`config.mk`:
```
export PLATFORM = asap7
export DESIGN_NAME = regfile_wb_arbiter
export DESIGN_NICKNAME = d
export VERILOG_FILES = /design/src/rtl/regfile_pkg.sv /design/src/rtl/rr_arbiter.sv /design/src/rtl/regfile_wb_arbiter.sv
export SDC_FILE = /design/constraint.sdc
export NUM_CORES = 1
export LEC_CHECK = 0
export BUFFER_PORTS_ARGS = -buffer_cell BUFx2_ASAP7_75t_R
export CORE_MARGIN = 1
export CORE_UTILIZATION = 36
export CORNER = BC
export CTS_CLUSTER_DIAMETER = 30
export CTS_CLUSTER_SIZE = 28
export DETAILED_ROUTE_END_ITERATION = 8
export PLACE_DENSITY = 0.72
export RECOVER_POWER = 100
export SLEW_MARGIN = 20
export SYNTH_ARGS = -nofsm -noshare
export SYNTH_HDL_FRONTEND = slang
export SYNTH_SLANG_ARGS = --single-unit
export TNS_END_PERCENT = 50
```
`constraint.sdc`:
```
# times in ps, capacitances in fF
create_clock -name clk -period 660 [get_ports clk]
set_clock_uncertainty 20 [all_clocks]
set_input_delay 132 -clock clk [delete_from_list [all_inputs] [get_ports clk]]
set_output_delay 132 -clock clk [all_outputs]
set_load 5 [all_outputs]
```
`src/rtl/regfile_pkg.sv`:
```
// Shared register-file writeback types and constants used by every writeback
// producer and by the write-port arbiter.
package regfile_pkg;

    localparam int unsigned XLEN     = 64;
    localparam int unsigned REG_AW   = 5;
    localparam int unsigned NUM_REGS = 32;
    localparam logic [REG_AW-1:0] REG_ZERO = 5'd0;

    typedef struct packed {
        logic [REG_AW-1:0] rd;
        logic [XLEN-1:0]   data;
    } wb_req_t;

    // Successor of idx in a ring of n requesters.
    function automatic int unsigned rr_next(input int unsigned idx, input int unsigned n);
        return (idx + 32'd1 >= n) ? 32'd0 : idx + 32'd1;
    endfunction

endpackage

```
`src/rtl/rr_arbiter.sv`:
```
// Combinational round-robin arbiter: scans requesters starting at ptr and
// grants the first one set; the owner holds and advances ptr.
module rr_arbiter
    import regfile_pkg::*;
#(
    parameter int unsigned N  = 3,
    parameter int unsigned PW = (N > 1) ? $clog2(N) : 1
) (
    input  logic [N-1:0]  req,
    input  logic [PW-1:0] ptr,
    input  logic          en,
    output logic [N-1:0]  gnt
);

    always_comb begin
        int unsigned idx;
        logic        found;
        gnt   = '0;
        found = 1'b0;
        idx   = 32'(ptr);
        for (int unsigned k = 0; k < N; k++) begin
            if (en && !found && req[PW'(idx)]) begin
                gnt[PW'(idx)] = 1'b1;
                found         = 1'b1;
            end
            idx = rr_next(idx, N);
        end
    end

endmodule

```
`src/rtl/regfile_wb_arbiter.sv`:
```
// Shares the register-file write port among NUM_REQ writeback requesters with
// round-robin valid/ready arbitration, a registered write stage and forwarding hits.
module regfile_wb_arbiter #(
    parameter int unsigned NUM_REQ = 3,
    parameter int unsigned XLEN    = regfile_pkg::XLEN,
    parameter int unsigned REG_AW  = regfile_pkg::REG_AW
) (
    input  logic                      clk,
    input  logic                      rst_n,
    input  logic [NUM_REQ-1:0]        req_valid_in,
    input  logic [NUM_REQ*REG_AW-1:0] req_reg_in,
    input  logic [NUM_REQ*XLEN-1:0]   req_data_in,
    output logic [NUM_REQ-1:0]        req_ready_out,
    input  logic                      stall_in,
    output logic                      write_en,
    output logic [REG_AW-1:0]         write_reg,
    output logic [XLEN-1:0]           write_data,
    input  logic [REG_AW-1:0]         reg_num_1_in,
    input  logic [REG_AW-1:0]         reg_num_2_in,
    output logic                      fwd_hit_1_out,
    output logic                      fwd_hit_2_out
);
    import regfile_pkg::*;

    localparam int unsigned PW = (NUM_REQ > 1) ? $clog2(NUM_REQ) : 1;

    logic [PW-1:0]      ptr;
    logic [NUM_REQ-1:0] gnt;
    logic               arb_en;
    logic               accept;
    logic [PW-1:0]      win;
    logic [REG_AW-1:0]  sel_reg;
    logic [XLEN-1:0]    sel_data;

    assign arb_en = rst_n & ~stall_in;

    rr_arbiter #(
        .N  (NUM_REQ),
        .PW (PW)
    ) u_arb (
        .req (req_valid_in),
        .ptr (ptr),
        .en  (arb_en),
        .gnt (gnt)
    );

    assign req_ready_out = gnt;
    assign accept        = |(gnt & req_valid_in);

    // Grant is one-hot, so OR-reducing the gated slices acts as the payload mux.
    always_comb begin
        win      = '0;
        sel_reg  = '0;
        sel_data = '0;
        for (int unsigned i = 0; i < NUM_REQ; i++) begin
            if (gnt[i]) begin
                win      = win | PW'(i);
                sel_reg  = sel_reg | req_reg_in[i*REG_AW +: REG_AW];
                sel_data = sel_data | req_data_in[i*XLEN +: XLEN];
            end
        end
    end

    // x0 writes still consume the grant and advance ptr; only write_en is suppressed.
    always_ff @(posedge clk) begin
        if (!rst_n) begin
            ptr        <= '0;
            write_en   <= 1'b0;
            write_reg  <= '0;
            write_data <= '0;
        end else if (accept) begin
            ptr        <= PW'(rr_next(32'(win), NUM_REQ));
            write_en   <= (sel_reg != REG_AW'(REG_ZERO));
            write_reg  <= sel_reg;
            write_data <= sel_data;
        end else begin
            write_en   <= 1'b0;
        end
    end

    assign fwd_hit_1_out = write_en && (write_reg == reg_num_1_in);
    assign fwd_hit_2_out = write_en && (write_reg == reg_num_2_in);

    assert property (@(posedge clk) $onehot0(req_ready_out));

    for (genvar g = 0; g < NUM_REQ; g++) begin : g_contract
        assert property (@(posedge clk) disable iff (!rst_n)
            (req_valid_in[g] && !req_ready_out[g]) |=>
                (req_valid_in[g]
                 && $stable(req_reg_in[g*REG_AW +: REG_AW])
                 && $stable(req_data_in[g*XLEN +: XLEN])));
    end

endmodule

```
== Yosys cells after proc, flatten, opt, wreduce, memory -nomap -nowiden ==
Index checks and enable logic that the tools add are counted.
Widths: inputs -> output; s select.

* Flip-flop bits (word level): 72
* Latch bits: 0
* Memory bits (writable): 0
* Memory bits (read-only): 0
* Bits of input ports: 223
* Output and inout bits: 75
* Memories: 0

* Add/sub/neg operators: 3
* $mul: 0
* Divide/modulo/power cells: 0
* Magnitude comparators: 9
* Equality and inequality tests: 2
* Shifts and indexed selects: 0
* Mux-type cells: 28
* Bitwise gates (word level): 9
* Reduce and logical (&&, ||, !) cells: 15

{| class="wikitable"
|+ Operators with widths
! kind !! count
|-
| $mux 64 || 3
|-
| $or 64x64->64 || 2
|-
| $ge 32x2->1 const B || 2
|-
| $add 32x1->32 const B || 1
|-
| $mux 32 || 1
|-
| $mux 5 || 3
|-
| $eq 5x5->1 || 2
|-
| $logic_and 1x1->1 || 10
|-
| $or 5x5->5 || 2
|-
| $lt 2x3->1 const B || 3
|-
| $mux 1 || 9
|-
| $mux 3 || 3
|-
| $add 2x1->3 const B || 2
|-
| $bmux 1 s2 || 3
|-
| $demux 1 s2 || 3
|-
| $ge 2x1->1 const B || 3
|-
| $mux 2 || 3
|-
| $or 3x3->3 || 2
|-
| $reduce_bool 5->1 || 1
|-
| $and 3x3->3 || 1
|-
| $ge 3x2->1 const B || 1
|-
| $reduce_or 3->1 || 1
|-
| $logic_not 1->1 || 2
|-
| $reduce_and 2->1 || 1
|-
| other kinds (2) || 2
|}

== Longest topological paths before layout ==
Gate-level depths: netlist of run 1.

* Depth in word-level cells: 18
* Mapped depth: 9

== Modules after synthesis ==
A second synthesis of run 1 with hierarchy kept.

* Cells, all modules: 440
* Area total of the unflattened synthesis: 59.064 µm²

{| class="wikitable"
|+ Modules (own cells, without submodules)
! module !! times used !! cells an instance !! area an instance (µm²) !! seq. area each (µm²)
|-
| regfile_wb_arbiter || 1 || 427 || 57.781 || 20.995
|-
| rr_arbiter || 1 || 13 || 1.283 || 0.000
|}

== Least setup slack after synthesis of run 1 ==
No wires, ideal clock.

* Path type: input to output
* Start: input rst_n
* End: output req_ready_out[2]
* Data arrival time: 246.4 ps
* Path slack: 261.6 ps
* Stages on the path: 6
* Path buffers: 4
* Cells stage by stage: BUFx6f AND2x4 OA211x2 BUFx3 BUFx3 BUFx3

* Cells in the longest elaborated chain, start to end: 11
* Elaborated cells on any way between the ends: 15

{| class="wikitable"
|+ RTL lines
! what !! RTL line !! RTL
|-
| start, declared || regfile_wb_arbiter.sv:9 || <nowiki>input logic rst_n,</nowiki>
|-
| $and 1x1->1 * || regfile_wb_arbiter.sv:35 || <nowiki>assign arb_en = rst_n & ~stall_in;</nowiki>
|-
| $logic_and 1x1->1 || rr_arbiter.sv:22 || <nowiki>if (en && !found && req[PW'(idx)]) begin</nowiki>
|-
| $mux 1 || rr_arbiter.sv:22 ||
|-
| $logic_not 1->1 || rr_arbiter.sv:22 ||
|-
| $logic_and 1x1->1 (2 in a row) || rr_arbiter.sv:22 ||
|-
| $mux 1 || rr_arbiter.sv:22 ||
|-
| $logic_not 1->1 || rr_arbiter.sv:22 ||
|-
| $logic_and 1x1->1 (2 in a row) || rr_arbiter.sv:22 ||
|-
| $mux 3 * || rr_arbiter.sv:22 ||
|-
| end, declared || regfile_wb_arbiter.sv:13 || <nowiki>output logic [NUM_REQ-1:0] req_ready_out,</nowiki>
|}

Every way passes the cells marked *; elsewhere a longest branch is shown, timed or not.

== Worst setup path in the final report of run 1 ==
* Start: input req_valid_in[2]
* End: register ptr[1]

* Cells in the longest elaborated chain, start to end: 17
* Elaborated cells on any way between the ends: 27

{| class="wikitable"
|+ RTL lines
! what !! RTL line !! RTL
|-
| start, declared || regfile_wb_arbiter.sv:10 || <nowiki>input logic [NUM_REQ-1:0] req_valid_in,</nowiki>
|-
| $bmux 1 s2 || rr_arbiter.sv:22 ||
|-
| $mux 1 (not written as such) || rr_arbiter.sv:22 ||
|-
| $logic_and 1x1->1 || rr_arbiter.sv:22 ||
|-
| $mux 1 || rr_arbiter.sv:22 ||
|-
| $logic_not 1->1 || rr_arbiter.sv:22 ||
|-
| $logic_and 1x1->1 (2 in a row) || rr_arbiter.sv:22 ||
|-
| $mux 1 || rr_arbiter.sv:22 ||
|-
| $logic_not 1->1 || rr_arbiter.sv:22 ||
|-
| $logic_and 1x1->1 (2 in a row) || rr_arbiter.sv:22 ||
|-
| $mux 3 || rr_arbiter.sv:22 ||
|-
| $mux 1 || regfile_wb_arbiter.sv:56 || <nowiki>if (gnt[i]) begin</nowiki>
|-
| $mux 2 || regfile_wb_arbiter.sv:56 ||
|-
| $add 2x1->3 || regfile_pkg.sv:17 || <nowiki>return (idx + 32'd1 >= n) ? 32'd0 : idx + 32'd1;</nowiki>
|-
| $ge 3x2->1 || regfile_pkg.sv:17 ||
|-
| $mux 2 || regfile_pkg.sv:17 ||
|-
| end signal, assigned || regfile_wb_arbiter.sv:72 || <nowiki>ptr <= PW'(rr_next(32'(win), NUM_REQ));</nowiki>
|-
| end, declared || regfile_wb_arbiter.sv:27 || <nowiki>logic [PW-1:0] ptr;</nowiki>
|}

Parallel ways exist; a longest one is shown, timed or not. The select of a mux whose other input is x is not followed.
A chain may end at the register's enable or synchronous reset.

==> results.py, run 1 <==
metrics = {
    "outcome": {
        "status": "finished with violations",
        "violations": "max-capacitance violations, max-slew violations",
    },
    "yosys": {
        "yosys-top-cells-area": "DFFHQNx1, OA21x2, AO222x2, INVx1, BUFx2",
        "post-synth-top-area-fraction_pct": 36.0,
        "yosys.cell_count.top_type": "OA21x2",
        "netlist_instances": 437,
        "synthDistinctLibCells": 23,
        "ys_seq_elements": 72,
        "syn_area_per_cell_um2": 0.133,
        "yosysWarnings": 1,
        "ys_seq_area_share_pct": 36.0,
        "synth_area_um2": 58.3,
        "async_flop_share_pct": 0,
        "yosys.area.top_type": "DFFHQNx1",
        "synthFlopType": "DFFHQNx1",
        "synthesis.nets": 660,
        "yosys-top-cells-count": "OA21x2, INVx1, DFFHQNx1, AO222x2, BUFx2",
    },
    "route": {
        "detail_route.vias_per_cell": 7.10,
        "antenna_left": 0,
        "drt-m2-wl_um": 621,
        "wl_per_cell_um": 2.23,
        "dr_wl_m4_um": 288,
        "drt-initial-drc-count": 142,
        "remaining_drc_errors": 0,
        "routed_wl_mm": 1.79,
        "drt_first_pass_iters": 4,
        "num_vias": 5696,
        "route.m3.wl_um": 727,
    },
    "clocking": {
        "cts_setup_buffers": 0,
        "clock-sinks": 72,
        "cts_made_buffers": 9,
        "hold_buffers": 0,
        "ctsResizeCount": 0,
        "cts_tree": "done",
        "cts_buffer_depth": 2,
        "clkTransAtPathRegs_ps": 16,
        "root_buffer": "BUFx4",
        "clk_latency_ps": 46,
        "cts_htree_levels": 3,
    },
    "sta": {
        "setup_viol": 0,
        "slew_headroom_pct": -17.4,
        "slew_violations": 71,
        "fin_crit_sh_pct": 78.4,
        "min_period_ps": 518,
        "final_hold_viol_count": 0,
        "fmax_mhz": 1930,
        "rsz0062_at_grt": "no",
        "fin_tns_setup_ps": 0,
        "worst_pin_slew_ps": 376,
    },
    "power_and_ir_drop": {
        "p_leak_uw": 0.0537,
        "power_density_nw_per_um2": 6010,
        "fin_total_pwr_uw": 491,
        "ir_drop_uv": 2080,
    },
    "layout": {
        "nets": 928,
        "largest_reg_flops": 64,
        "antenna_cells": 0,
        "drive_gt1_share_pct": 76.5,
        "final_util_pct": 51.8,
        "synthToLayoutAreaGrowth_pct": 40.0,
    },
    "critical_path": {
        "cp_slowest_cell": "NOR3x1",
        "crit_path_max_incr_delay_ps": 162,
        "crit_start": "req_valid_in[2]",
        "cp_num_buf_inv": 2,
        "rr_startpoint": "ptr[1]$_SDFFE_PN0P_",
        "worst_ep_required_time_ps": 684,
        "crit_arrival_ps": 542,
        "path_class": "in -> reg",
        "cp_cell_sequence": "BUFx2, INVx1, OR3x1, AND4x1, NOR3x1, AND2x2, OA21x2",
        "critPathCaptureType": "flop",
        "crit_path_start_kind": "input pin",
        "cp_top_family": "simple AND/OR/NAND/NOR gates",
        "critPathMaxFanout": 70,
    },
    "die": {
        "initial_core_util_pct": 37.0,
        "dieHeight_um": 14.7,
        "die_area_um2": 217,
        "core_area_um2": 158,
        "io_pins": 298,
        "rows": 46,
        "die_x_um": 14.7,
    },
    "hold_path": {
        "hp-start": "write_data[59]$_SDFFE_PN0P_",
        "hold_path_class": "reg -> reg",
    },
    "job": {
        "timing.max_cap.violations": 1,
    },
    "grt": {
        "grt_pass1_wl_mm": 2.68,
        "grt_pass1_vias": 5654,
        "grt_max_degree": 72,
        "globalRouteOverflowTotal": 0,
        "grt_usage_pct": 9.70,
    },
    "place": {
        "dp_hpwl_mm": 1.38,
        "port_buffers": 297,
        "gp_congestion": 0.582,
    },
}
## power by group
| group | switching, µW | internal, µW | total [µW] | leakage (µW) |
|---|---|---|---|---|
| Sequential | 5.27 | 185 | 190 | 0.0117 |
| Combinational | 71.1 | 79.8 | 151 | 0.0399 |
| Clock | 59.9 | 89.9 | 150 | 0.00205 |
| Total | 136 | 355 | 491 | 0.0537 |
## cells in the final DEF (no fill, tap or decap), drive strengths merged
cell,synthesis,routed
AND4,3,3
OA21,137,137
OA222,1,1
OA22,1,1
AOI22,1,1
NOR3,1,1
AO222,68,68
XOR2,5,5
AO32,1,1
NAND2,1,1
AND3,2,2
NOR2,2,2
DFFHQN,72,72
OR4,1,1
BUF,46,317
AOI21,1,1
AND2,6,6
OA211,6,6
OR3,5,5
INV,77,79
## final timing paths
kind,cells after the start,slack [ps],endpoint
max,7,142,ptr[1]$_SDFFE_PN0P_
min,3,37,write_data[59]$_SDFFE_PN0P_
max reg2reg,6,190,ptr[1]$_SDFFE_PN0P_
min reg2reg,3,37,write_data[59]$_SDFFE_PN0P_
## logic make-up after synthesis
| logic type | count (synthesis) | share of synthesized area (%) |
|---|---|---|
| AO/OA/AOI/OAI | 216 | 46.8 |
| buffers and inverters | 123 | 12.3 |
| flip-flops | 72 | 36.0 |
| XOR/XNOR | 5 | 1.38 |
| AND/OR/NAND/NOR | 21 | 3.48 |
## layer usage
metal / vias to the layer above / track usage, % / share of wire (%)
M6: 0 / 0 / 0
M5: 0 / 5.02 / 8.6
M7: - / 0 / 0
M4: 157 / 5.56 / 16
M1: 2176 / - / -
M3: 505 / 17.2 / 41
M2: 2858 / 20.2 / 35
## tightest hold or removal path, delay by kind of cell (launching register included)
family / cells / cell delay, ps
DFF: 1 / 35
AOI/OAI and AO/OA: 2 / 27
buffers and inverters: 1 / 7
## final cells by class
type	instances	area [µm²]
fill	832	76.0
timing repair buffer	303	22.1
clock buffer	14	2.22
sequential	72	21.0
tap	92	2.68
multi-input combinational	242	30.1
clock inverter	2	0.146
inverter	77	3.37
## metrics by stage
stage          instance area, µm²  hold slack (ps)  setup slack [ps]  instances
2_1_floorplan                58.3             38.7               262        437
3_3_place_gp                 79.5             36.9               210        786
3_5_place_dp                 79.5             36.8               203        786
4_1_cts                      81.8             37.5               223        802
5_1_grt                      81.6             38.4               132        802
6_report                     81.6             37.4               142        802
Power figures use the tool's default switching activity.
==> inputs of run 2 (changes only) <==
PLACE_DENSITY = 0.75   (was 0.72)
clock period = 440 ps   (was 660 ps; I/O delays follow)
==> run 2 against run 1 <==
  * The run now ends clean
  * Setup slack worse by 94 ps
  * Combinational power up 50%
  * Critical path type is now in -> out
  * Worst hold slack better by 0.22 ps
  * Register-to-register slack worse by 120 ps
  * Critical endpoint is now req_ready_out[2]
==> results.py, run 2 (synthesis gave the netlist of run 1 again) <==
metrics = {
    "outcome": {
        "status": "complete, no violations",
    },
    "route": {
        "num_vias": 5686,
        "remaining_drc_errors": 0,
        "detail_route.vias_per_cell": 7.07,
        "wl_per_cell_um": 2.26,
        "routed_wl_mm": 1.82,
        "drt-initial-drc-count": 115,
        "drt_first_pass_iters": 4,
        "antenna_left": 0,
    },
    "die": {
        "die_x_um": 14.7,
        "io_pins": 298,
        "initial_core_util_pct": 37.0,
        "rows": 46,
        "dieHeight_um": 14.7,
        "core_area_um2": 158,
        "die_area_um2": 217,
    },
    "sta": {
        "slew_headroom_pct": 39.3,
        "worst_pin_slew_ps": 194,
        "slew_violations": 0,
        "rsz0062_at_grt": "no",
        "final_hold_viol_count": 0,
        "fmax_mhz": 2550,
        "fin_crit_sh_pct": 89.1,
        "hold_ws_ps": 37.6,
        "setup_viol": 0,
        "fin_tns_setup_ps": 0,
        "min_period_ps": 392,
    },
    "clocking": {
        "cts_tree": "done",
        "root_buffer": "BUFx4",
        "clk_latency_ps": 46,
        "clock-sinks": 72,
        "cts_htree_levels": 3,
        "hold_buffers": 0,
        "clkTransAtPathRegs_ps": 15,
        "cts_setup_buffers": 0,
        "cts_buffer_depth": 2,
        "ctsResizeCount": 0,
        "cts_made_buffers": 9,
    },
    "critical_path": {
        "critPathCaptureType": "output pin",
        "crit_arrival_ps": 284,
        "critPathMaxFanout": 38,
        "crit_path_start_kind": "input pin",
        "worst_ep_required_time_ps": 332,
        "path_class": "in -> out",
        "regToRegSetupSlack_ps": 66,
    },
    "layout": {
        "drive_gt1_share_pct": 76.5,
        "synthToLayoutAreaGrowth_pct": 39.3,
        "largest_reg_flops": 64,
        "final_util_pct": 51.5,
        "nets": 933,
        "fin_cells": 804,
        "layout_common_cells": "BUFx2, OA21x2, INVx1",
        "antenna_cells": 0,
        "final_common_cell": "BUFx2",
    },
    "grt": {
        "grt_usage_pct": 10.0,
        "grt_pass1_wl_mm": 2.73,
        "globalRouteOverflowTotal": 0,
        "grt_max_degree": 72,
        "grt_pass1_vias": 5831,
    },
    "power_and_ir_drop": {
        "power_density_nw_per_um2": 8360,
        "p_leak_uw": 0.0532,
        "ir_drop_uv": 2030,
    },
    "place": {
        "dp_cells": 791,
        "port_buffers": 297,
        "gp_congestion": 0.584,
        "dp_hpwl_mm": 1.45,
    },
    "hold_path": {
        "hold_path_class": "reg -> reg",
    },
    "job": {
        "timing.max_cap.violations": 0,
    },
}
## run 2: cell types whose count changed in the layout (fill, tap and decap cells not counted)
cell | previous run | this run
BUFx2 | 302 | 308
INVx3 | 2 | 0
BUFx12 | 1 | 0
BUFx24 | 2 | 1
BUFx3 | 2 | 3
BUFx4f | 1 | 0
## run 2: per-stage QoR
step | setup slack [ps] | instance area (µm²) | power [µW]
CTS | 80.5 | 81.6 | 683
detailed placement | 79.4 | 80.0 | 520
global route | 43.0 | 81.2 | 698
finish | 48.1 | 81.2 | 679
global placement | 83.9 | 80.0 | 518
floorplan | 130 | 58.3 | 444
## run 2: path summary, 6_finish.rpt
| check | from | to | cells after the start |
|---|---|---|---|
| hold / removal | write_data[5]$_SDFFE_PN0P_ | write_data[5]$_SDFFE_PN0P_ | 3 |
| hold reg to reg | write_data[5]$_SDFFE_PN0P_ | write_data[5]$_SDFFE_PN0P_ | 3 |
| setup / recovery | req_valid_in[0] | req_ready_out[2] | 6 |
| setup reg to reg | ptr[1]$_SDFFE_PN0P_ | ptr[1]$_SDFFE_PN0P_ | 7 |
## run 2: cell type report
| type | instances | area, µm² |
|---|---|---|
| multi-input cells | 242 | 30.1 |
| clock buffers | 13 | 1.57 |
| inverters | 77 | 3.37 |
| flip-flops and latches | 72 | 21.0 |
| fillers | 811 | 76.4 |
| well taps | 92 | 2.68 |
| repair buffers | 308 | 22.5 |
## run 2: metal layers
| metal | wire length [µm] | GRT usage, % | up-vias |
|---|---|---|---|
| M1 | - | - | 2183 |
| M2 | 595 | 19.4 | 2870 |
| M3 | 757 | 18.3 | 459 |
| M7 | 0 | 0 | - |
| M5 | 177 | 5.75 | 0 |
| M6 | 0 | 0 | 0 |
| M4 | 285 | 6.11 | 174 |
## run 2: critical path: stages
cell and delay [ps]:
BUFx2 13, INVx1 10, OA211x2 23, OA211x2 42, BUFx2 48, BUFx2 38
## run 2: power breakdown
group / switching [µW] / total [µW] / internal (µW)
logic: 107 / 226 / 119
clock network: 79.8 / 167 / 87.6
registers: 7.90 / 286 / 278
